This run uses the ASAP7 PDK with modified .lib files. The gates' delay, capacitance and power values were changed, so the results differ from those of the original ASAP7. The other PDK files (.lef, .gds, wire RC) are unchanged.

$ cat src/rtl/vga_timing_decoder.sv
// Receive-side VGA timing decoder: measures hsync/vsync timing on pixel ticks,
// locks after consecutive clean frames and regenerates video_on/x/y.
module vga_timing_decoder #(
  parameter int H_RES       = 640,
  parameter int H_PULSE     = 96,
  parameter int H_BACK      = 48,
  parameter int H_FRONT     = 16,
  parameter int V_RES       = 480,
  parameter int V_PULSE     = 2,
  parameter int V_BACK      = 33,
  parameter int V_FRONT     = 10,
  parameter int LOCK_FRAMES = 2
) (
  input  logic       clk_100MHz,
  input  logic       reset,
  input  logic       p_tick,
  input  logic       hsync_in,
  input  logic       vsync_in,
  output logic       locked,
  output logic       video_on,
  output logic [9:0] x,
  output logic [9:0] y,
  output logic       frame_start,
  output logic [7:0] err_count
);

  localparam int H_TOTAL = H_PULSE + H_BACK + H_RES + H_FRONT;
  localparam int V_TOTAL = V_PULSE + V_BACK + V_RES + V_FRONT;
  localparam int GF_W    = $clog2(LOCK_FRAMES + 1);

  localparam logic [9:0] CNT_MAX     = 10'd1023;
  localparam logic [9:0] H_LAST      = 10'(H_TOTAL - 1);
  localparam logic [9:0] V_LAST      = 10'(V_TOTAL - 1);
  localparam logic [9:0] H_PW        = 10'(H_PULSE);
  localparam logic [9:0] V_PW        = 10'(V_PULSE);
  localparam logic [9:0] H_ACT_START = 10'(H_PULSE + H_BACK);
  localparam logic [9:0] H_ACT_END   = 10'(H_PULSE + H_BACK + H_RES);
  localparam logic [9:0] V_ACT_START = 10'(V_PULSE + V_BACK);
  localparam logic [9:0] V_ACT_END   = 10'(V_PULSE + V_BACK + V_RES);
  localparam logic [GF_W-1:0] GF_LAST = GF_W'(LOCK_FRAMES - 1);
  localparam logic [GF_W-1:0] GF_ONE  = GF_W'(1);

  typedef enum logic [1:0] {
    ST_SEARCH = 2'd0,
    ST_VERIFY = 2'd1,
    ST_LOCKED = 2'd2
  } state_t;

  function automatic logic [9:0] sat_inc10(input logic [9:0] v);
    if (v == CNT_MAX) return v;
    else return v + 10'd1;
  endfunction

  function automatic logic [7:0] sat_inc8(input logic [7:0] v);
    if (v == 8'd255) return v;
    else return v + 8'd1;
  endfunction

  logic            hs_prev_r, vs_prev_r;
  logic [9:0]      h_cnt_r, v_cnt_r, hs_low_r, vs_low_r;
  state_t          state_r, state_s;
  logic [GF_W-1:0] good_frames_r, good_frames_s;
  logic [7:0]      err_count_r, err_count_s;
  logic            hs_fall_s, vs_fall_s, line_ok_s, frame_ok_s, h_sat_s, check_fail_s;
  logic            in_h_s, in_v_s, video_on_s;
  logic [9:0]      x_s, y_s;
  logic            locked_r, video_on_r, frame_start_r;
  logic [9:0]      x_r, y_r;

  // Edge detection and line/frame checks against the previous measurement
  always_comb begin
    hs_fall_s    = p_tick & hs_prev_r & ~hsync_in;
    vs_fall_s    = p_tick & vs_prev_r & ~vsync_in;
    line_ok_s    = (h_cnt_r == H_LAST) && (hs_low_r == H_PW);
    frame_ok_s   = (v_cnt_r == V_LAST) && (vs_low_r == V_PW);
    h_sat_s      = p_tick & (h_cnt_r == CNT_MAX);
    check_fail_s = (hs_fall_s & ~line_ok_s) | (vs_fall_s & ~frame_ok_s) | h_sat_s;
  end

  // Sync history, position counters and pulse-width measurement
  always_ff @(posedge clk_100MHz) begin
    if (reset) begin
      hs_prev_r <= 1'b1;
      vs_prev_r <= 1'b1;
      h_cnt_r   <= 10'd0;
      v_cnt_r   <= 10'd0;
      hs_low_r  <= 10'd0;
      vs_low_r  <= 10'd0;
    end else if (p_tick) begin
      hs_prev_r <= hsync_in;
      vs_prev_r <= vsync_in;
      if (hs_fall_s) begin
        h_cnt_r  <= 10'd0;
        hs_low_r <= 10'd1;
        v_cnt_r  <= vs_fall_s ? 10'd0 : sat_inc10(v_cnt_r);
      end else begin
        h_cnt_r <= sat_inc10(h_cnt_r);
        if (!hsync_in) hs_low_r <= sat_inc10(hs_low_r);
      end
      // vsync width is measured in lines, so it only advances on hsync edges
      if (vs_fall_s) vs_low_r <= 10'd1;
      else if (hs_fall_s && !vsync_in) vs_low_r <= sat_inc10(vs_low_r);
    end
  end

  // Lock state register, clean-frame counter and error counter
  always_ff @(posedge clk_100MHz) begin
    if (reset) begin
      state_r       <= ST_SEARCH;
      good_frames_r <= '0;
      err_count_r   <= 8'd0;
    end else begin
      state_r       <= state_s;
      good_frames_r <= good_frames_s;
      err_count_r   <= err_count_s;
    end
  end

  // Lock next-state: checks are skipped in SEARCH, so the entry edge is never judged
  always_comb begin
    state_s       = state_r;
    good_frames_s = good_frames_r;
    err_count_s   = err_count_r;
    if (p_tick) begin
      case (state_r)
        ST_SEARCH: begin
          if (vs_fall_s) begin
            state_s       = ST_VERIFY;
            good_frames_s = '0;
          end else begin
            state_s = ST_SEARCH;
          end
        end
        ST_VERIFY: begin
          if (check_fail_s) begin
            state_s = ST_SEARCH;
          end else if (vs_fall_s) begin
            good_frames_s = good_frames_r + GF_ONE;
            state_s       = (good_frames_r == GF_LAST) ? ST_LOCKED : ST_VERIFY;
          end else begin
            state_s = ST_VERIFY;
          end
        end
        ST_LOCKED: begin
          if (check_fail_s) begin
            state_s     = ST_SEARCH;
            err_count_s = sat_inc8(err_count_r);
          end else begin
            state_s = ST_LOCKED;
          end
        end
        default: begin
          state_s       = ST_SEARCH;
          good_frames_s = '0;
        end
      endcase
    end else begin
      state_s = state_r;
    end
  end

  // Active-area decode from the registered counters
  always_comb begin
    in_h_s = (h_cnt_r >= H_ACT_START) && (h_cnt_r < H_ACT_END);
    in_v_s = (v_cnt_r >= V_ACT_START) && (v_cnt_r < V_ACT_END);
    if ((state_r == ST_LOCKED) && in_h_s && in_v_s) begin
      video_on_s = 1'b1;
      x_s        = h_cnt_r - H_ACT_START;
      y_s        = v_cnt_r - V_ACT_START;
    end else begin
      video_on_s = 1'b0;
      x_s        = 10'd0;
      y_s        = 10'd0;
    end
  end

  // Output registers, one cycle behind the counters and lock state
  always_ff @(posedge clk_100MHz) begin
    if (reset) begin
      locked_r      <= 1'b0;
      video_on_r    <= 1'b0;
      x_r           <= 10'd0;
      y_r           <= 10'd0;
      frame_start_r <= 1'b0;
    end else begin
      locked_r      <= (state_r == ST_LOCKED);
      video_on_r    <= video_on_s;
      x_r           <= x_s;
      y_r           <= y_s;
      frame_start_r <= vs_fall_s;
    end
  end

  assign locked      = locked_r;
  assign video_on    = video_on_r;
  assign x           = x_r;
  assign y           = y_r;
  assign frame_start = frame_start_r;
  assign err_count   = err_count_r;

endmodule

$ cat config.mk
export PLATFORM = asap7
export DESIGN_NAME = vga_timing_decoder
export DESIGN_NICKNAME = d
export VERILOG_FILES = /design/src/rtl/vga_timing_decoder.sv
export SDC_FILE = /design/constraint.sdc
export NUM_CORES = 1
export LEC_CHECK = 0
export ABC_CLOCK_PERIOD_IN_PS = 220
export BC_NLDM_LIB_FILES = /design/modified/asap7sc7p5t_AO_RVT_FF_nldm_211120.lib /design/modified/asap7sc7p5t_INVBUF_RVT_FF_nldm_220122.lib /design/modified/asap7sc7p5t_OA_RVT_FF_nldm_211120.lib /design/modified/asap7sc7p5t_SIMPLE_RVT_FF_nldm_211120.lib /design/modified/asap7sc7p5t_SEQ_RVT_FF_nldm_220123.lib
export BUFFER_PORTS_ARGS = -buffer_cell BUFx2_ASAP7_75t_R
export CORE_MARGIN = 1
export CORE_UTILIZATION = 54
export CORNER = BC
export DETAILED_ROUTE_END_ITERATION = 8
export PLACE_DENSITY = 0.86
export SLEW_MARGIN = 15
export SYNTH_ARGS = -nofsm -noshare
export SYNTH_HDL_FRONTEND = slang
export SYNTH_SLANG_ARGS = --single-unit
$ cat constraint.sdc
# times in ps, capacitances in fF
create_clock -name clk_100MHz -period 220 [get_ports clk_100MHz]
set_input_delay 22 -clock clk_100MHz [delete_from_list [all_inputs] [get_ports clk_100MHz]]
set_output_delay 22 -clock clk_100MHz [all_outputs]
set_load 2 [all_outputs]
$ cat asap7_excerpts/config.mk
# Some lines of asap7/config.mk
# The design's config.mk overrides what is set with ?=.
export DONT_USE_CELLS          = *x1p*_ASAP7* *xp*_ASAP7*
export DONT_USE_CELLS          += SDF* ICG*
export MIN_ROUTING_LAYER       ?= M2
export MIN_CLK_ROUTING_LAYER   ?= M4
export MAX_ROUTING_LAYER       ?= M7
$ cat asap7_excerpts/tech.lef
# Some lines of asap7/lef/asap7_tech_1x_201209.lef
LAYER M2
  TYPE ROUTING ;
  DIRECTION HORIZONTAL ;
  WIDTH 0.018 ;
  PITCH 0.045 0.036 ;
END M2
LAYER M3
  TYPE ROUTING ;
  DIRECTION VERTICAL ;
  PITCH 0.036 ;
  WIDTH 0.018 ;
END M3
LAYER M4
  TYPE ROUTING ;
  DIRECTION HORIZONTAL ;
  PITCH 0.048 ;
  WIDTH 0.024 ;
END M4
LAYER M5
  TYPE ROUTING ;
  DIRECTION VERTICAL ;
  PITCH 0.048 ;
  WIDTH 0.024 ;
END M5
LAYER M6
  TYPE ROUTING ;
  DIRECTION HORIZONTAL ;
  PITCH 0.064 ;
  WIDTH 0.032 ;
END M6
LAYER M7
  TYPE ROUTING ;
  DIRECTION VERTICAL ;
  PITCH 0.064 ;
  WIDTH 0.032 ;
  TYPE ROUTING ;
  DIRECTION VERTICAL ;
END M7
# Some lines of asap7/lef/asap7sc7p5t_28_R_1x_220121a.lef
SITE asap7sc7p5t
  CLASS CORE ;
  SIZE 0.054 BY 0.270 ;
END asap7sc7p5t
$ cat asap7_excerpts/setRC.tcl
# Some lines of asap7/setRC.tcl
# Resistance in kohm and capacitance in fF, per um of wire. Final timing uses extracted values instead.
set_layer_rc -layer M2 -resistance 4.62311E-02 -capacitance 1.84542E-01
set_layer_rc -layer M3 -resistance 3.63251E-02 -capacitance 1.53955E-01
set_layer_rc -layer M4 -resistance 2.03083E-02 -capacitance 1.89434E-01
set_layer_rc -layer M5 -resistance 1.93005E-02 -capacitance 1.71593E-01
set_layer_rc -layer M6 -resistance 1.18619E-02 -capacitance 1.76146E-01
set_layer_rc -layer M7 -resistance 1.25311E-02 -capacitance 1.47030E-01
set_wire_rc -signal -resistance 3.23151E-02 -capacitance 1.73323E-01
set_wire_rc -clock -resistance 5.13971E-02 -capacitance 1.44549E-01
$ cat asap7_excerpts/modified/cells.lib
/* modified .lib (not the original values) */
/* An excerpt, not the whole library; the values are the modified ones that the flow read. Cells:
   for some kinds of gate, the type with the most total area after synthesis (run 1). Some cells of
   the worst setup path after layout (run 1) are included. Delay tables are given for some arcs of
   that path, cut to the rows and columns near its slews and loads. The other tables are samples,
   cut to their first index points. Units and nominal conditions, the same in each file, are given
   once. Other cells, attributes and tables are omitted. */
/* /design/modified/asap7sc7p5t_AO_RVT_FF_nldm_211120.lib (modified) */
library (asap7sc7p5t_AO_RVT_FF_nldm_211120) {
  delay_model : table_lookup;
  capacitive_load_unit (1,ff);
  leakage_power_unit : "1pW";
  time_unit : "1ps";
  voltage_unit : "1V";
  input_threshold_pct_fall : 50;
  input_threshold_pct_rise : 50;
  nom_voltage : 0.77;
  output_threshold_pct_fall : 50;
  output_threshold_pct_rise : 50;
  slew_lower_threshold_pct_fall : 10;
  slew_lower_threshold_pct_rise : 10;
  slew_upper_threshold_pct_fall : 90;
  slew_upper_threshold_pct_rise : 90;
  lu_table_template (delay_template_7x7_x1) {
    variable_1 : input_net_transition;
    variable_2 : total_output_net_capacitance;
  }
  cell (AO21x1_ASAP7_75t_R) {
    area : 0.08748;
    leakage_power () {
      value : 41.8277;
    }
    pin (Y) {
      direction : output;
      function : "(A1 * A2) + (B)";
    }
    pin (A1) {
      direction : input;
      capacitance : 0.483606;
    }
    pin (A2) {
      direction : input;
      capacitance : 0.494655;
    }
    pin (B) {
      direction : input;
      capacitance : 0.494881;
    }
  }
  cell (AOI21x1_ASAP7_75t_R) {
    area : 0.11664;
    pin (Y) {
      direction : output;
      function : "(!A1 * !B) + (!A2 * !B)";
      timing () {
        related_pin : "A2";
        timing_sense : negative_unate;
        timing_type : combinational;
        cell_rise (delay_template_7x7_x1) {
          index_1 ("5, 10, 20, 40");
          index_2 ("0.36, 0.72");
          values ( \
            "9.53142, 10.9094", \
            "11.1824, 12.6367", \
            "13.5287, 15.2417", \
            "16.9249, 18.9891" \
          );
        }
      }
    }
    pin (A1) {
      direction : input;
      capacitance : 0.967036;
    }
    pin (A2) {
      direction : input;
      capacitance : 0.850021;
    }
    pin (B) {
      direction : input;
      capacitance : 0.968464;
    }
  }
}
/* /design/modified/asap7sc7p5t_INVBUF_RVT_FF_nldm_220122.lib (modified) */
library (asap7sc7p5t_INVBUF_RVT_FF_nldm_211120) {
  lu_table_template (delay_template_7x7_x1) {
    variable_1 : input_net_transition;
    variable_2 : total_output_net_capacitance;
  }
  power_lut_template (power_template_7x7_x1) {
    variable_1 : input_transition_time;
    variable_2 : total_output_net_capacitance;
  }
  cell (BUFx2_ASAP7_75t_R) {
    area : 0.0729;
    leakage_power () {
      value : 54.7965;
    }
    pin (Y) {
      direction : output;
      function : "A";
    }
    pin (A) {
      direction : input;
      capacitance : 0.55396;
    }
  }
  cell (BUFx6f_ASAP7_75t_R) {
    area : 0.1458;
    pin (Y) {
      direction : output;
      function : "A";
      timing () {
        related_pin : "A";
        timing_sense : positive_unate;
        timing_type : combinational;
        cell_fall (delay_template_7x7_x1) {
          index_1 ("20, 40");
          index_2 ("2.88, 5.76, 11.52, 23.04");
          values ( \
            "18.2491, 20.074, 23.0825, 28.4653", \
            "23.1487, 25.0749, 28.2229, 33.7218" \
          );
        }
      }
    }
    pin (A) {
      direction : input;
      capacitance : 1.27983;
    }
  }
  cell (INVx1_ASAP7_75t_R) {
    area : 0.04374;
    leakage_power () {
      value : 14.025;
    }
    pin (Y) {
      direction : output;
      function : "!A";
      timing () {
        related_pin : "A";
        timing_sense : negative_unate;
        timing_type : combinational;
        cell_rise (delay_template_7x7_x1) {
          index_1 ("5, 10, 20");
          index_2 ("0.72, 1.44, 2.88");
          values ( \
            "7.1558, 9.8767, 15.2047", \
            "9.19217, 12.1936, 17.4976", \
            "12.074, 16.0609, 22.3433" \
          );
        }
      }
      internal_power () {
        related_pin : "A";
        rise_power (power_template_7x7_x1) {
          index_1 ("5, 10, 20");
          index_2 ("0.72, 1.44, 2.88");
          values ( \
            "0.187337, 0.19294, 0.197537", \
            "0.180373, 0.183745, 0.187158", \
            "0.182806, 0.184123, 0.185222" \
          );
        }
      }
    }
    pin (A) {
      direction : input;
      capacitance : 0.478601;
    }
  }
}
/* /design/modified/asap7sc7p5t_OA_RVT_FF_nldm_211120.lib (modified) */
library (asap7sc7p5t_OA_RVT_FF_nldm_211120) {
  lu_table_template (delay_template_7x7_x1) {
    variable_1 : input_net_transition;
    variable_2 : total_output_net_capacitance;
  }
  cell (OA21x2_ASAP7_75t_R) {
    area : 0.10206;
    leakage_power () {
      value : 86.4269;
    }
    pin (Y) {
      direction : output;
      function : "(A1 * B) + (A2 * B)";
      timing () {
        related_pin : "A2";
        timing_sense : positive_unate;
        timing_type : combinational;
        cell_fall (delay_template_7x7_x1) {
          index_1 ("10, 20");
          index_2 ("1.44, 2.88");
          values ( \
            "14.2646, 16.1631", \
            "16.6045, 18.5122" \
          );
        }
      }
    }
    pin (A1) {
      direction : input;
      capacitance : 0.426666;
    }
    pin (A2) {
      direction : input;
      capacitance : 0.447458;
    }
    pin (B) {
      direction : input;
      capacitance : 0.439061;
    }
  }
}
/* /design/modified/asap7sc7p5t_SIMPLE_RVT_FF_nldm_211120.lib (modified) */
library (asap7sc7p5t_SIMPLE_RVT_FF_nldm_250407) {
  lu_table_template (delay_template_7x7) {
    variable_1 : input_net_transition;
    variable_2 : total_output_net_capacitance;
  }
  power_lut_template (power_template_7x7) {
    variable_1 : input_transition_time;
    variable_2 : total_output_net_capacitance;
  }
  cell (AND2x2_ASAP7_75t_R) {
    area : 0.08748;
    cell_leakage_power : 40.2114;
    leakage_power () {
      value : 40.2114;
    }
    pin (Y) {
      direction : output;
      function : "(A * B)";
      timing () {
        related_pin : "A";
        timing_sense : positive_unate;
        timing_type : combinational;
        cell_rise (delay_template_7x7) {
          index_1 ("5, 10, 20");
          index_2 ("1.44, 2.88");
          values ( \
            "17.2986, 20.2606", \
            "18.4532, 21.4124", \
            "20.5138, 23.4887" \
          );
        }
      }
    }
    pin (A) {
      direction : input;
      capacitance : 0.429801;
    }
    pin (B) {
      direction : input;
      capacitance : 0.438528;
    }
  }
  cell (NAND2x1_ASAP7_75t_R) {
    area : 0.08748;
    cell_leakage_power : 60.6089;
    leakage_power () {
      value : 60.6089;
    }
    pin (Y) {
      direction : output;
      function : "(!A) + (!B)";
      timing () {
        related_pin : "A";
        timing_sense : negative_unate;
        timing_type : combinational;
        cell_rise (delay_template_7x7) {
          index_1 ("5, 10");
          index_2 ("0.72, 1.44");
          values ( \
            "8.06514, 10.1475", \
            "9.76974, 11.8645" \
          );
        }
      }
      internal_power () {
        related_pin : "B";
        rise_power (power_template_7x7) {
          index_1 ("5, 10");
          index_2 ("0.72, 1.44, 2.88");
          values ( \
            "0.372948, 0.407753, 0.439599", \
            "0.340151, 0.370348, 0.405471" \
          );
        }
      }
    }
    pin (A) {
      direction : input;
      capacitance : 0.927923;
    }
    pin (B) {
      direction : input;
      capacitance : 0.929273;
    }
  }
  cell (NOR2x1_ASAP7_75t_R) {
    area : 0.08748;
    cell_leakage_power : 35.3221;
    leakage_power () {
      value : 35.3221;
    }
    pin (Y) {
      direction : output;
      function : "(!A * !B)";
      timing () {
        related_pin : "A";
        timing_sense : negative_unate;
        timing_type : combinational;
        cell_rise (delay_template_7x7) {
          index_1 ("5, 10");
          index_2 ("0.72, 1.44, 2.88");
          values ( \
            "5.49154, 7.02048, 10.0109", \
            "6.47794, 8.05568, 11.061" \
          );
        }
      }
    }
    pin (A) {
      direction : input;
      capacitance : 0.969602;
    }
    pin (B) {
      direction : input;
      capacitance : 0.982729;
    }
  }
  cell (OR3x1_ASAP7_75t_R) {
    area : 0.08748;
    cell_leakage_power : 43.684;
    leakage_power () {
      value : 43.684;
    }
    pin (Y) {
      direction : output;
      function : "(A) + (B) + (C)";
    }
    pin (A) {
      direction : input;
      capacitance : 0.431439;
    }
    pin (B) {
      direction : input;
      capacitance : 0.404703;
    }
    pin (C) {
      direction : input;
      capacitance : 0.426537;
    }
  }
  cell (OR5x1_ASAP7_75t_R) {
    area : 0.11664;
    pin (Y) {
      direction : output;
      function : "(A) + (B) + (C) + (D) + (E)";
      timing () {
        related_pin : "E";
        timing_sense : positive_unate;
        timing_type : combinational;
        cell_fall (delay_template_7x7) {
          index_1 ("10, 20");
          index_2 ("0.72, 1.44, 2.88");
          values ( \
            "36.5486, 40.1275, 45.9612", \
            "38.1921, 41.7738, 47.5993" \
          );
        }
      }
    }
    pin (A) {
      direction : input;
      capacitance : 0.374444;
    }
    pin (B) {
      direction : input;
      capacitance : 0.344835;
    }
    pin (C) {
      direction : input;
      capacitance : 0.343513;
    }
    pin (D) {
      direction : input;
      capacitance : 0.343781;
    }
    pin (E) {
      direction : input;
      capacitance : 0.370688;
    }
  }
  cell (TIELOx1_ASAP7_75t_R) {
    area : 0.04374;
    cell_leakage_power : 0.624966;
    leakage_power () {
      value : 0.624966;
    }
    pin (L) {
      direction : output;
      function : "0";
    }
  }
  cell (XNOR2x2_ASAP7_75t_R) {
    area : 0.16038;
    cell_leakage_power : 92.619;
    leakage_power () {
      value : 92.619;
    }
    pin (Y) {
      direction : output;
      function : "(A * B) + (!A * !B)";
      timing () {
        related_pin : "A";
        timing_sense : non_unate;
        timing_type : combinational;
        cell_rise (delay_template_7x7) {
          index_1 ("5, 10");
          index_2 ("1.44, 2.88");
          values ( \
            "17.4177, 19.3223", \
            "18.3882, 20.2973" \
          );
        }
      }
    }
    pin (A) {
      direction : input;
      capacitance : 1.04977;
    }
    pin (B) {
      direction : input;
      capacitance : 0.98391;
    }
  }
}
/* /design/modified/asap7sc7p5t_SEQ_RVT_FF_nldm_220123.lib (modified) */
library (asap7sc7p5t_SEQ_RVT_FF_nldm_220123) {
  lu_table_template (delay_template_7x7) {
    variable_1 : input_net_transition;
    variable_2 : total_output_net_capacitance;
  }
  power_lut_template (passive_power_template_7x1) {
    variable_1 : input_transition_time;
  }
  cell (DFFHQNx1_ASAP7_75t_R) {
    area : 0.2916;
    leakage_power () {
      value : 69.3211;
    }
    pin (QN) {
      direction : output;
      function : "IQN";
      timing () {
        related_pin : "CLK";
        timing_sense : non_unate;
        timing_type : rising_edge;
        cell_fall (delay_template_7x7) {
          index_1 ("20, 40");
          index_2 ("0.72, 1.44");
          values ( \
            "33.1795, 36.4301", \
            "36.7578, 39.9984" \
          );
        }
      }
    }
    pin (CLK) {
      direction : input;
      capacitance : 0.469809;
      internal_power () {
        when : "(!D * !QN)";
        fall_power (passive_power_template_7x1) {
          index_1 ("5, 10");
          values ( \
            "0.839429, 0.832653" \
          );
        }
      }
    }
    pin (D) {
      direction : input;
      capacitance : 0.559215;
    }
    ff (IQN,IQNN) {
      clocked_on : "CLK";
      next_state : "!D";
    }
  }
}
Results with the modified .lib:
* Word-level counts from Yosys, hierarchy flattened
Cells that the tools add are included.
** Word-level totals
- Register bits :: 77
- Bits of input ports :: 5
- Output and inout bits :: 31
** Cells by class
- $add $sub $neg :: 8
- $lt $le $gt $ge :: 4
- Equal/unequal tests :: 20
- Muxes and demuxes :: 21
- Bitwise operators :: 16
- Reduce and logical (&&, ||, !) cells :: 17
** Operator list (count)
- 10-bit 2-to-1 mux :: 10
- 10-bit == test, second input constant :: 6
- 10-bit by 1-bit adder with 10-bit output, second input constant :: 4
- 10-bit less-than comparator, second input constant :: 2
- 2-bit 2-to-1 mux :: 7
- 2-bit != test, second input constant :: 7
- 2-bit one-hot mux with 3 select lines :: 2
- 10-bit by 2-bit == test with 1-bit output, second input constant :: 1
- 10-bit by 7-bit == test with 1-bit output, second input constant :: 1
- 10-bit by 6-bit greater-or-equal comparator with 1-bit output, second input constant :: 1
- 10-bit by 8-bit greater-or-equal comparator with 1-bit output, second input constant :: 1
- 10-bit by 6-bit subtractor with 10-bit output, second input constant :: 1
- 10-bit by 8-bit subtractor with 10-bit output, second input constant :: 1
- 3-bit AND reduction :: 3
- 8-bit by 1-bit adder with 8-bit output, second input constant :: 1
- 8-bit == test, second input constant :: 1
- 1-bit bitwise AND :: 7
- 1-bit logical AND :: 7
- 1-bit NOT :: 7
- 5-bit AND reduction :: 1
- 2-bit by 1-bit == test with 1-bit output, second input constant :: 2
- 4-bit AND reduction :: 1
- 2-bit by 1-bit adder with 2-bit output, second input constant :: 1
- 2-bit == test, second input constant :: 1
- 8 further kinds :: 10

* Depth between registers and ports, before layout
Gate-level depths: netlist (run 1).
- Depth in word-level cells :: 8
- Mapped depth :: 9

* Least setup slack after synthesis (run 1)
No wires, ideal clock.
- Path type :: flip-flop to flip-flop
- From :: register h_cnt_r[4]
- To :: register err_count_r[7] (netlist: err_count[7])
- Library setup time :: 13.6 ps
- Arrival :: 244.2 ps
- Required time :: 206.4 ps
- Setup slack :: -37.8 ps
- Stages on the path, launching flop included :: 9
- Path buffers :: 2
- Clock period less this slack :: 257.8 ps
- Cells stage by stage :: DFFHQNx1 -> OR5x1 -> OR4x1 -> BUFx3 -> NOR3x1 -> AO211x2 -> AND3x1 -> AO32x1 -> BUFx3
** On the way
- Longest elaborated chain between the ends :: 7
- Elaborated cells on any way between the ends :: 9
- Classes of those cells :: eq/ne: 2; bitwise: 5; reduce/logical: 2
** RTL lines
- start: declaration :: line 60 : logic [9:0] h_cnt_r, v_cnt_r, hs_low_r, vs_low_r;
- start signal: assignment :: line 97 : h_cnt_r <= sat_inc10(h_cnt_r);
- 10-bit == test :: line 74 : line_ok_s = (h_cnt_r == H_LAST) && (hs_low_r == H_PW);
- 1-bit logical AND :: line 74
- 1-bit NOT :: line 77 : check_fail_s = (hs_fall_s & ~line_ok_s) | (vs_fall_s & ~frame_ok_s) | h_sat_s;
- 1-bit bitwise AND :: line 77
- 1-bit OR :: line 77
- 1-bit OR * :: line 77
- 4-bit AND reduction (no line) *
- end signal: assignment :: line 115 : err_count_r <= err_count_s;
- end: declaration :: line 63 : logic [7:0] err_count_r, err_count_s;
Mark *: on every way between the ends. The rest lies on a longest branch, timed or not.
A chain may end at the register's enable or synchronous reset.

* Worst setup path after layout (run 1)
- From :: register h_cnt_r[1]
- To :: register state_r[1]
** On the way
- Longest elaborated chain between the ends :: 8
- Elaborated cells on any way between the ends :: 11
- Classes of those cells :: eq/ne: 2; mux: 3; bitwise: 5; reduce/logical: 1
** RTL lines
- 10-bit == test :: line 74
- 1-bit logical AND :: line 74
- 1-bit NOT :: line 77
- 1-bit bitwise AND :: line 77
- 1-bit OR :: line 77
- 1-bit OR * :: line 77
- 2-bit 2-to-1 mux (on tied branches) :: line 145, 135
- 2-bit one-hot mux with 3 select lines * :: line 125 : case (state_r)
- end signal: assignment :: line 113 : state_r <= state_s;
- end: declaration :: line 61 : state_t state_r, state_s;
Marked as above.

* Use of the excerpt's cells after synthesis (run 1)
** Instances and area
- DFFHQNx1 :: count 77, total area 22.453 um^2
- INVx1 :: count 67, total area 2.931 um^2
- NAND2x1 :: count 32, total area 2.799 um^2
- OR3x1 :: count 32, total area 2.799 um^2
- AND2x2 :: count 29, total area 2.537 um^2
- AO21x1 :: count 27, total area 2.362 um^2
- AOI21x1 :: count 18, total area 2.100 um^2
- BUFx2 :: count 25, total area 1.822 um^2
- XNOR2x2 :: count 10, total area 1.604 um^2
- OA21x2 :: count 13, total area 1.327 um^2
- NOR2x1 :: count 13, total area 1.137 um^2
- OR5x1 :: count 5, total area 0.583 um^2
- TIELOx1 :: count 1, total area 0.044 um^2
- types not in the excerpt (18) :: count 109, total area 12.043 um^2
- total :: count 458, total area 56.541 um^2

* Slew, load and delay along the final worst setup path (run 1)
Extracted parasitics: loads include the wires, and delays are computed at the effective capacitance, not at the whole load.
** Launch
- Path type :: flip-flop to flip-flop
- Clock arrival at the launching flip-flop :: 50.9 ps
** Arc by arc
- DFFHQNx1 :: arc CLK->QN, edges rise->fall, wire delay to the input 0.0 ps, input transition 27.8 ps, output load 1.31 fF, cell delay 37.2 ps, arrival at the output 88.1 ps
- OR5x1 :: arc E->Y, edges fall->fall, wire delay to the input 0.1 ps, input transition 15.0 ps, output load 2.44 fF, cell delay 44.8 ps, arrival at the output 133.1 ps
- OR5x1 :: arc C->Y, edges fall->fall, wire delay to the input 0.4 ps, input transition 23.7 ps, output load 0.52 fF, cell delay 36.4 ps, arrival at the output 169.8 ps
- OA21x2 :: arc A2->Y, edges fall->fall, wire delay to the input 0.0 ps, input transition 11.4 ps, output load 0.78 fF, cell delay 13.7 ps, arrival at the output 183.6 ps
- AO211x2 :: arc C->Y, edges fall->fall, wire delay to the input 0.1 ps, input transition 5.0 ps, output load 3.87 fF, cell delay 28.3 ps, arrival at the output 211.9 ps
- BUFx6f :: arc A->Y, edges fall->fall, wire delay to the input 0.9 ps, input transition 21.2 ps, output load 5.77 fF, cell delay 20.2 ps, arrival at the output 233.0 ps
- AO21x1 :: arc B->Y, edges fall->fall, wire delay to the input 0.5 ps, input transition 9.9 ps, output load 1.12 fF, cell delay 24.8 ps, arrival at the output 258.4 ps
- AOI21x1 :: arc A2->Y, edges fall->rise, wire delay to the input 0.1 ps, input transition 13.3 ps, output load 0.68 fF, cell delay 13.3 ps, arrival at the output 271.8 ps
** At the end point
- Arrival :: 271.8 ps
- Required time :: 259.9 ps
- Setup slack :: -12.0 ps

Results with the modified .lib:
==> results of run 1 <==
## path summary, 6_finish.rpt
| kind | startpoint | to | slack [ps] | cells past startpoint |
|---|---|---|---|---|
| max | h_cnt_r[1]$_SDFFE_PP0P_ | state_r[1]$_SDFFE_PP0P_ | -12 | 7 |
| max reg2reg | h_cnt_r[1]$_SDFFE_PP0P_ | state_r[1]$_SDFFE_PP0P_ | -12 | 7 |
| min | p_tick | good_frames_r[0]$_SDFFE_PP0P_ | 3 | 4 |
| min reg2reg | v_cnt_r[9]$_SDFFE_PP0P_ | v_cnt_r[9]$_SDFFE_PP0P_ | 41 | 2 |
## layer usage
| layer | up-vias | wire, microns | global-route usage, % |
|---|---|---|---|
| M4 | 13 | 88 | 2.43 |
| M1 | 1697 | - | - |
| M2 | 2166 | 364 | 17.8 |
| M3 | 201 | 523 | 17.0 |
| M5 | 0 | 15 | 2.43 |
| M7 | - | 0 | 0 |
| M6 | 0 | 0 | 0 |
## metrics by stage
stage	setup slack (ps)	cells	setup TNS [ps]	area, sq um
6_report	-12.0	624	-129	67.3
5_1_grt	-18.3	624	-334	67.3
4_1_cts	-13.7	610	-125	66.0
3_5_place_dp	-14.2	591	-123	64.6
3_3_place_gp	-8.55	591	-69.7	64.6
2_1_floorplan	-29.4	458	-528	57.4
## worst max-delay path, delay by kind of cell, from the launching register on
family	cells	cell delay, ps
AOI/OAI and AO/OA	4	80
buffers and inverters	1	20
DFF	1	37
and+or+nand+nor	2	81
## cells in the mapped netlist (2+ instances only)
cell type  number
AOI21x1        18
NAND2x1        32
AND4x1          6
AOI211x1        4
AO21x1         27
OA211x2        10
OR5x1           5
AND3x1         29
AO221x1         2
XOR2x2          4
XNOR2x2        10
OAI21x1         8
NAND3x1         2
NOR3x1          4
OA21x2         13
NOR2x1         13
OR4x1          19
INVx1          67
OR3x1          32
AND2x2         29
DFFHQNx1       77
BUFx3           5
BUFx2          25
AOI22x1         2
OR2x2           9
## sequential cells by signal, indices dropped and copies added (netlist names), 2 cells and up
register	cells
x	10
err_count	8
state_r	2
good_frames_r	2
v_cnt_r	10
y	10
hs_low_r	10
vs_low_r	10
h_cnt_r	10
## final cells by class
type	instances	area, sq um
clock buffer	9	0.656
tie	1	0.0437
multi-input combinational	282	29.6
sequential	77	22.5
timing repair buffer	106	8.89
tap	74	2.16
inverter	68	2.99
fill	530	34.7
clock inverter	7	0.481
## logic make-up (layout without fill, tap and decap cells)
kind of cell / Yosys count / after routing
flip-flops: 77 / 77
AND/OR/NAND/NOR: 181 / 181
other: 1 / 1
XOR/XNOR: 14 / 14
buffers and inverters: 98 / 190
AO/OA/AOI/OAI: 87 / 87
## report_power, final
group          switching [mW]  internal (mW)  total, mW
Combinational          0.0472         0.0647      0.112
Sequential            0.00440          0.613      0.617
Clock                   0.170          0.106      0.276
## repair_timing
item / CTS / global route
endpoints found under the setup margin: 14 / 36
cloned: 0 / 2
endpoints found under the hold margin: 1 / 0
gates resized for setup: 2 / 3
pin swaps: 1 / 10
setup buffers: 2 / 12
hold buffers: 1 / 0
==> impl_metrics.toml, run 1 <==
[clocking]
cts_buffer_depth = 2
cts_made_buffers = 9
clkLatencyLatePin_ps = 52
tritoncts = "done"
h-tree-depth = 3
cts_root_buf = "BUFx2"
path_clk_slew_ps = 28
cts_num_sinks = 77

[run_status]
status = "complete, but fails checks"
violations = "setup timing"

[critical_path]
path_cells = "OR5x1 -> OR5x1 -> OA21x2 -> AO211x2 -> BUFx6f -> AO21x1 -> AOI21x1"
critPathLaunchType = "flop"
path_class = "reg2reg"
end_kind = "flop"
cp_data_required_time_ps = 260
slowest_stage = "OR5x1"
critPathArrivalTime_ps = 272
max_stage_delay_ps = 45
path_max_fanout = 9
cpMostUsedCell = "OR5x1"

[yosys]
async_reset_ff_share_pct = 0
syn-instance-count = 458
syn_area_per_cell_sq_um = 0.123
yosysWarnings = 1
synth-compound-area-share_pct = 17.2
synth_top_area_share_pct = 39.7
synthFlopType = "DFFHQNx1"
syn-cell-area_sq_um = 56.5
synth_nets = 463
yosysTopAreaCell = "DFFHQNx1"
seq_area_frac_synth_pct = 39.7
yosys-top-cells-area = "DFFHQNx1 40%, INVx1 5.2%, NAND2x1 5.0%"
synth_fa_ha_area_share_pct = 0
synthXorXnorAreaFrac_pct = 3.97
synthSimpleGateAreaFrac_pct = 29.7
synthDistinctLibCells = 31
ys_ff_latch = 77
synth_comb_area_leader = "simple AND/OR/NAND/NOR gates"

[route]
ant_nets = 0
viasPerCell = 6.53
drc = 0
wl_per_cell_microns = 1.59
firstDrtPassIters = 2
vias = 4077
finalWirelength_microns = 992
drt_iter0_drc = 106

[sta]
tightest_slew_ps = 50.5
layout_min_cycle_time_ps = 232
relSlewSlack_pct = 84.2
max_freq_ghz = 4.31
skew_ps = 3.78
setup_slack_ps = -12.0
finalSetupViolations = 20
holdWs_ps = 3.39
finalCritPeriodShare_pct = 105
slew_viol_final = 0
hold_viol = 0
grt_setup_unrepaired = "yes"

[layout]
layout_commonest_cell = "DFFHQNx1"
fin_util_pct = 66.0
n_antenna_cell = 0
final_cell_mix = "76 x DFFHQNx1, 68 x INVx1, 67 x BUFx3, 45 x BUFx2"
syn_to_final_growth_pct = 19.0
layout-drive-gt1-share_pct = 36.7
nNetsFinal = 550

[place]
io_buffers = 35
place_hpwl_microns = 758
gp_congestion = 0.566

[die]
die-width_microns = 12.2
rows = 37
ioPinCount = 36
die_h_microns = 12.2
start_util_pct = 55.5
coreArea_sq_um = 102
die_area_sq_um = 150

[global_route]
grt_pass1_wl_microns = 1640
grt_overflow_total = 0
track_usage_pct = 8.16
first_global_vias = 3875
grt_start_max_net_pins = 20

[run]
maxCapViolations = 0

[min_path]
hold_path.class = "in2reg"

[power]
power_leakage_nw = 26.3
power_density_nw_per_um2 = 14900
total_power_mw = 1.00
peakVddDrop_mv = 5.52
(Power assumes the default switching activity.)
==> run 2: changes to the inputs <==
--- a/config.mk
+++ b/config.mk
@@ -7,11 +7,13 @@
 export LEC_CHECK = 0
 export ABC_CLOCK_PERIOD_IN_PS = 220
 export BC_NLDM_LIB_FILES = /design/modified/asap7sc7p5t_AO_RVT_FF_nldm_211120.lib /design/modified/asap7sc7p5t_INVBUF_RVT_FF_nldm_220122.lib /design/modified/asap7sc7p5t_OA_RVT_FF_nldm_211120.lib /design/modified/asap7sc7p5t_SIMPLE_RVT_FF_nldm_211120.lib /design/modified/asap7sc7p5t_SEQ_RVT_FF_nldm_220123.lib
-export BUFFER_PORTS_ARGS = -buffer_cell BUFx2_ASAP7_75t_R
+export BUFFER_PORTS_ARGS = -buffer_cell BUFx3_ASAP7_75t_R
+export CAP_MARGIN = 10
 export CORE_MARGIN = 1
 export CORE_UTILIZATION = 54
 export CORNER = BC
 export DETAILED_ROUTE_END_ITERATION = 8
+export GPL_ROUTABILITY_DRIVEN = 0
 export PLACE_DENSITY = 0.86
 export SLEW_MARGIN = 15
 export SYNTH_ARGS = -nofsm -noshare
Results with the modified .lib:
==> impl_metrics.toml, run 2 (synthesized netlist as in run 1, its figures left out) <==
[die]
die_area_sq_um = 150
die-width_microns = 12.2
ioPinCount = 36
coreArea_sq_um = 102
start_util_pct = 55.5
rows = 37
die_h_microns = 12.2

[sta]
finalSetupViolations = 26
hold_viol = 0
layout_min_cycle_time_ps = 229
relSlewSlack_pct = 84.1
fin_setup_tns_ps = -133
skew_ps = 4.00
finalCritPeriodShare_pct = 104
slew_viol_final = 0
tightest_slew_ps = 50.8
max_freq_ghz = 4.37
setup_slack_ps = -8.88
grt_setup_unrepaired = "yes"

[route]
ant_nets = 0
vias = 4029
viasPerCell = 6.51
wl_m4_microns = 101
wl_m3_microns = 473
finalWirelength_microns = 945
wl_m2_microns = 360
wl_per_cell_microns = 1.53
drt_iter0_drc = 45
firstDrtPassIters = 4
drc = 0
top_layer_used = "M5"

[clocking]
cts_num_sinks = 77
h-tree-depth = 3
cts_made_buffers = 9
path_clk_slew_ps = 29
cts_root_buf = "BUFx2"
clkLatencyLatePin_ps = 51
cts_buffer_depth = 2
tritoncts = "done"

[critical_path]
slowest_stage = "OR5x1"
path_max_fanout = 8
end_kind = "flop"
max_stage_delay_ps = 42
path_class = "reg2reg"
cp_num_buf_inv = 1
critPathLaunchType = "flop"
cpLargestDelayFamily = "simple AND/OR/NAND/NOR gates"
path_cells = "OR5x1 -> OR4x1 -> NOR3x1 -> AO211x2 -> BUFx4f -> AO21x1 -> AND3x1"
cp_data_required_time_ps = 263
critPathArrivalTime_ps = 272

[layout]
syn_to_final_growth_pct = 19.5
n_antenna_cell = 0
nNetsFinal = 546
final_cell_mix = "97 x BUFx3, 76 x DFFHQNx1, 69 x INVx1, 32 x NAND2x1, 32 x OR3x1"
layout_commonest_cell = "BUFx3"
layout-drive-gt1-share_pct = 36.0

[global_route]
track_usage_pct = 7.88
grt_overflow_total = 0
first_global_vias = 3807
grt_start_max_net_pins = 16
grt_pass1_wl_microns = 1600

[power]
swShare_pct = 22.0
peakVddDrop_mv = 6.93
p_clk_share_pct = 27.4
internal_power_uw = 785
power_leakage_nw = 26.6
power_density_nw_per_um2 = 14900
p_sw_uw = 221
seqPwrFrac_pct = 61.4
p_comb_share_pct = 11.2

[place]
io_buffers = 35
dp_slack_ps = -7.93
place_hpwl_microns = 723

[min_path]
hold_path.class = "in2reg"

[run_status]
violations = "setup timing"
status = "complete, but fails checks"

[run]
maxCapViolations = 0
[run 2: changes by cell type in the layout (fill, tap and decap cells not counted), sizes merged]
cell	change
INV	-2
CKINVDC	+1
BUF	-4
[run 2: cell type report]
type	instances	area [sq um]
clock inverter	6	0.656
fill	494	34.4
sequential	77	22.5
inverter	68	2.99
tie	1	0.0437
tap	74	2.16
timing repair buffer	102	9.04
multi-input combinational	282	29.6
clock buffer	9	0.656
[run 2: path summary, 6_finish.rpt]
| check | start | to | slack (ps) | depth (start not counted) |
|---|---|---|---|---|
| worst max-delay path | h_cnt_r[0]$_SDFFE_PP0P_ | err_count[2]$_SDFFE_PP0P_ | -9 | 7 |
| worst min-delay path | vsync_in | vs_low_r[0]$_SDFFE_PP0P_ | 2 | 3 |
| worst max register to register | h_cnt_r[0]$_SDFFE_PP0P_ | err_count[2]$_SDFFE_PP0P_ | -9 | 7 |
| worst min register to register | v_cnt_r[9]$_SDFFE_PP0P_ | v_cnt_r[9]$_SDFFE_PP0P_ | 40 | 2 |
[run 2: power groups by stage]
stage	logic [mW]	registers, mW	clock network, mW
floorplan	0.0728	0.645	0
global placement	0.103	0.642	0
detailed placement	0.104	0.642	0
CTS	0.109	0.617	0.280
global route	0.117	0.618	0.295
finish	0.113	0.617	0.276
[run 2: through the flow]
stage	cells	hold WS, ps	total power [mW]	utilization [%]	area (sq um)
floorplan	458	33.6	0.718	-	57.4
global placement	589	39.8	0.744	63.6	64.9
detailed placement	589	39.6	0.746	63.6	64.9
CTS	613	0.226	1.01	65.7	67.0
global route	619	0.0915	1.03	66.3	67.6
finish	619	2.14	1.01	66.3	67.6
[run 2: tightest hold or removal path: stages]
cell and delay (ps):
BUFx3 11, OR3x1 18, AOI21x1 13
[run 2: per-layer routing]
metal / vias up / track usage [%]
M1: 1688 / -
M2: 2092 / 17.7
M3: 234 / 16.3
M4: 15 / 2.86
M5: 0 / 1.44
M6: 0 / 0
M7: - / 0
[run 2: repair_timing]
item                                   CTS  global route
setup buffers                            6             5
cloned                                   1             1
pin swaps                                4             6
setup endpoints to repair               12            32
resized for setup                        3             2
hold buffers                             2             0
endpoints found under the hold margin    3             0
==> run 3: changes to the inputs <==
--- a/config.mk
+++ b/config.mk
@@ -5,16 +5,18 @@
 export SDC_FILE = /design/constraint.sdc
 export NUM_CORES = 1
 export LEC_CHECK = 0
+export ABC_AREA = 1
 export ABC_CLOCK_PERIOD_IN_PS = 220
 export BC_NLDM_LIB_FILES = /design/modified/asap7sc7p5t_AO_RVT_FF_nldm_211120.lib /design/modified/asap7sc7p5t_INVBUF_RVT_FF_nldm_220122.lib /design/modified/asap7sc7p5t_OA_RVT_FF_nldm_211120.lib /design/modified/asap7sc7p5t_SIMPLE_RVT_FF_nldm_211120.lib /design/modified/asap7sc7p5t_SEQ_RVT_FF_nldm_220123.lib
 export BUFFER_PORTS_ARGS = -buffer_cell BUFx3_ASAP7_75t_R
 export CAP_MARGIN = 10
 export CORE_MARGIN = 1
-export CORE_UTILIZATION = 54
+export CORE_UTILIZATION = 50
 export CORNER = BC
 export DETAILED_ROUTE_END_ITERATION = 8
 export GPL_ROUTABILITY_DRIVEN = 0
-export PLACE_DENSITY = 0.86
+export PLACE_DENSITY = 0.81
+export SKIP_LAST_GASP = 1
 export SLEW_MARGIN = 15
 export SYNTH_ARGS = -nofsm -noshare
 export SYNTH_HDL_FRONTEND = slang
Results with the modified .lib:
==> impl_metrics.toml, run 3 <==
[route]
drc = 0
viasPerCell = 5.82
vias = 4148
drt_iter0_drc = 53
ant_nets = 0
firstDrtPassIters = 4
wl_per_cell_microns = 1.39
finalWirelength_microns = 990

[yosys]
syn-instance-count = 576
async_reset_ff_share_pct = 0
yosys-top-cells-area = "DFFHQNx1 33%, OAI21x1 13%, NOR2x1 13%"
syn_area_per_cell_sq_um = 0.118
synth_nets = 581
syn-cell-area_sq_um = 68.0
yosysTopAreaCell = "DFFHQNx1"
seq_area_frac_synth_pct = 33.0
synth_top_area_share_pct = 33.0
synthDistinctLibCells = 35
yosys-top-cells-count = "125 x INVx1, 98 x NOR2x1, 77 x DFFHQNx1"
yosysWarnings = 1
synthFlopType = "DFFHQNx1"
ys_ff_latch = 77
yosysMostFrequentCell = "INVx1"

[critical_path]
slowest_stage = "DFFHQNx1"
path_class = "reg2reg"
max_stage_delay_ps = 46
end_kind = "flop"
path_cells = "INVx5 -> NOR2x2 -> AO21x2 -> AND2x4 -> AOI21x1 -> NAND2x2 -> BUFx3 -> INVx1"
path_max_fanout = 10
critPathArrivalTime_ps = 250
cp_data_required_time_ps = 262
critPathLaunchType = "flop"
r2r_slack_ps = 12

[global_route]
first_global_vias = 4133
track_usage_pct = 7.01
grt_overflow_total = 0
grt_pass1_wl_microns = 1710
grt_start_max_net_pins = 17

[run]
maxCapViolations = 0

[sta]
hold_viol = 0
fin_setup_tns_ps = 0
tightest_slew_ps = 76.6
grt_setup_unrepaired = "no"
skew_ps = 3.66
slew_viol_final = 0
layout_min_cycle_time_ps = 208
finalCritPeriodShare_pct = 94.5
max_freq_ghz = 4.81
finalSetupViolations = 0
relSlewSlack_pct = 76.1

[clocking]
path_clk_slew_ps = 19
tritoncts = "done"
h-tree-depth = 3
clkLatencyLatePin_ps = 52
cts_buffer_depth = 2
cts_root_buf = "BUFx4"
cts_num_sinks = 77
cts_made_buffers = 9

[place]
io_buffers = 35
place_hpwl_microns = 773
place_area_sq_um = 72.8

[layout]
layout-drive-gt1-share_pct = 25.0
nNetsFinal = 629
final_cell_mix = "127 x INVx1, 98 x NOR2x1, 77 x DFFHQNx1, 76 x OAI21x1, 50 x BUFx3"
fin_util_pct = 56.7
layout_commonest_cell = "INVx1"
syn_to_final_growth_pct = 9.71
n_antenna_cell = 0
stdcell_area_sq_um = 74.6

[die]
start_util_pct = 51.6
die_h_microns = 13.7
die_area_sq_um = 187
coreArea_sq_um = 132
die-width_microns = 13.7
rows = 42
ioPinCount = 36

[min_path]
hold_path.class = "in2reg"

[run_status]
status = "finished, final reports clean"

[power]
peakVddDrop_mv = 5.81
power_leakage_nw = 27.4
power_density_nw_per_um2 = 14400
[run 3: cell types whose count changed after synthesis, sizes merged, moves of 11 or more]
| cell | delta |
|---|---|
| INV | +80 |
| XOR2 | +11 |
| OAI21 | +68 |
| OR4 | -18 |
| NOR3 | +13 |
| AND3 | -23 |
| AO21 | -19 |
| NAND2 | +20 |
| AOI21 | -11 |
| AND2 | -22 |
| BUF | -11 |
| OR3 | -31 |
| NOR2 | +102 |
[run 3: final cells by class]
type,count,area (sq um)
Fill cell,687,57.1
Multi-Input combinational cell,331,36.2
Sequential cell,77,22.5
Inverter,148,7.14
Timing Repair Buffer,56,4.88
Tap cell,84,2.45
Clock buffer,9,0.919
Clock inverter,7,0.481
Tie cell,1,0.0437
[run 3: kinds of logic after synthesis]
family                 after synthesis  synth area share (%)
other                                1                0.0643
flip-flops                          77                  33.0
buffers and inverters              167                  13.6
AO/OA/AOI/OAI                      108                  18.1
AND/OR/NAND/NOR                    206                  31.2
XOR/XNOR                            17                  4.01
[run 3: stage by stage]
step / hold WS [ps] / total power, mW / setup slack [ps] / std cells
after global routing: 5.23 / 1.10 / 4.01 / 713
after detailed placement: 35.7 / 0.751 / 13.8 / 692
after CTS: 4.03 / 1.08 / 13.3 / 713
after global placement: 35.1 / 0.749 / 15.7 / 692
after floorplan: 29.5 / 0.737 / 17.7 / 576
final: 5.61 / 1.08 / 12.0 / 713
[run 3: repair_timing]
| action | CTS | global route |
|---|---|---|
| setup buffers | 0 | 0 |
| hold endpoints to repair | 8 | 0 |
| hold buffers | 5 | 0 |
| gates resized for setup | 0 | 0 |
[run 3: worst max-delay path, delay by kind of cell (launching register included)]
family	cells	cell delay, ps
AO/OA/AOI/OAI	2	49
buffers and inverters	3	58
flip-flops	1	46
AND/OR/NAND/NOR	3	42
[run 3: where the power goes]
group	leakage [nW]	total [mW]	switching, mW	internal, mW
Clock	0.565	0.346	0.170	0.176
Sequential	5.80	0.619	0.00585	0.613
Combinational	21.0	0.111	0.0616	0.0498
Total	27.4	1.08	0.238	0.838
[run 3: final timing paths]
kind,end,startpoint,cells after the start
worst max-delay path,video_on$_SDFF_PP0_,h_cnt_r[4]$_SDFFE_PP0P_,8
worst max register to register,video_on$_SDFF_PP0_,h_cnt_r[4]$_SDFFE_PP0P_,8
worst min register to register,err_count[7]$_SDFFE_PP0P_,err_count[7]$_SDFFE_PP0P_,1
worst min-delay path,hs_prev_r$_SDFFE_PP1P_,hsync_in,4
[run 3: per-layer routing]
metal / wire, microns / up-vias / global-route usage [%]
M5: 26 / 0 / 2.52
M2: 405 / 2177 / 15.2
M1: - / 1810 / -
M4: 64 / 28 / 1.72
M3: 493 / 133 / 14.7
M6: 0 / 0 / 0
M7: 0 / - / 0
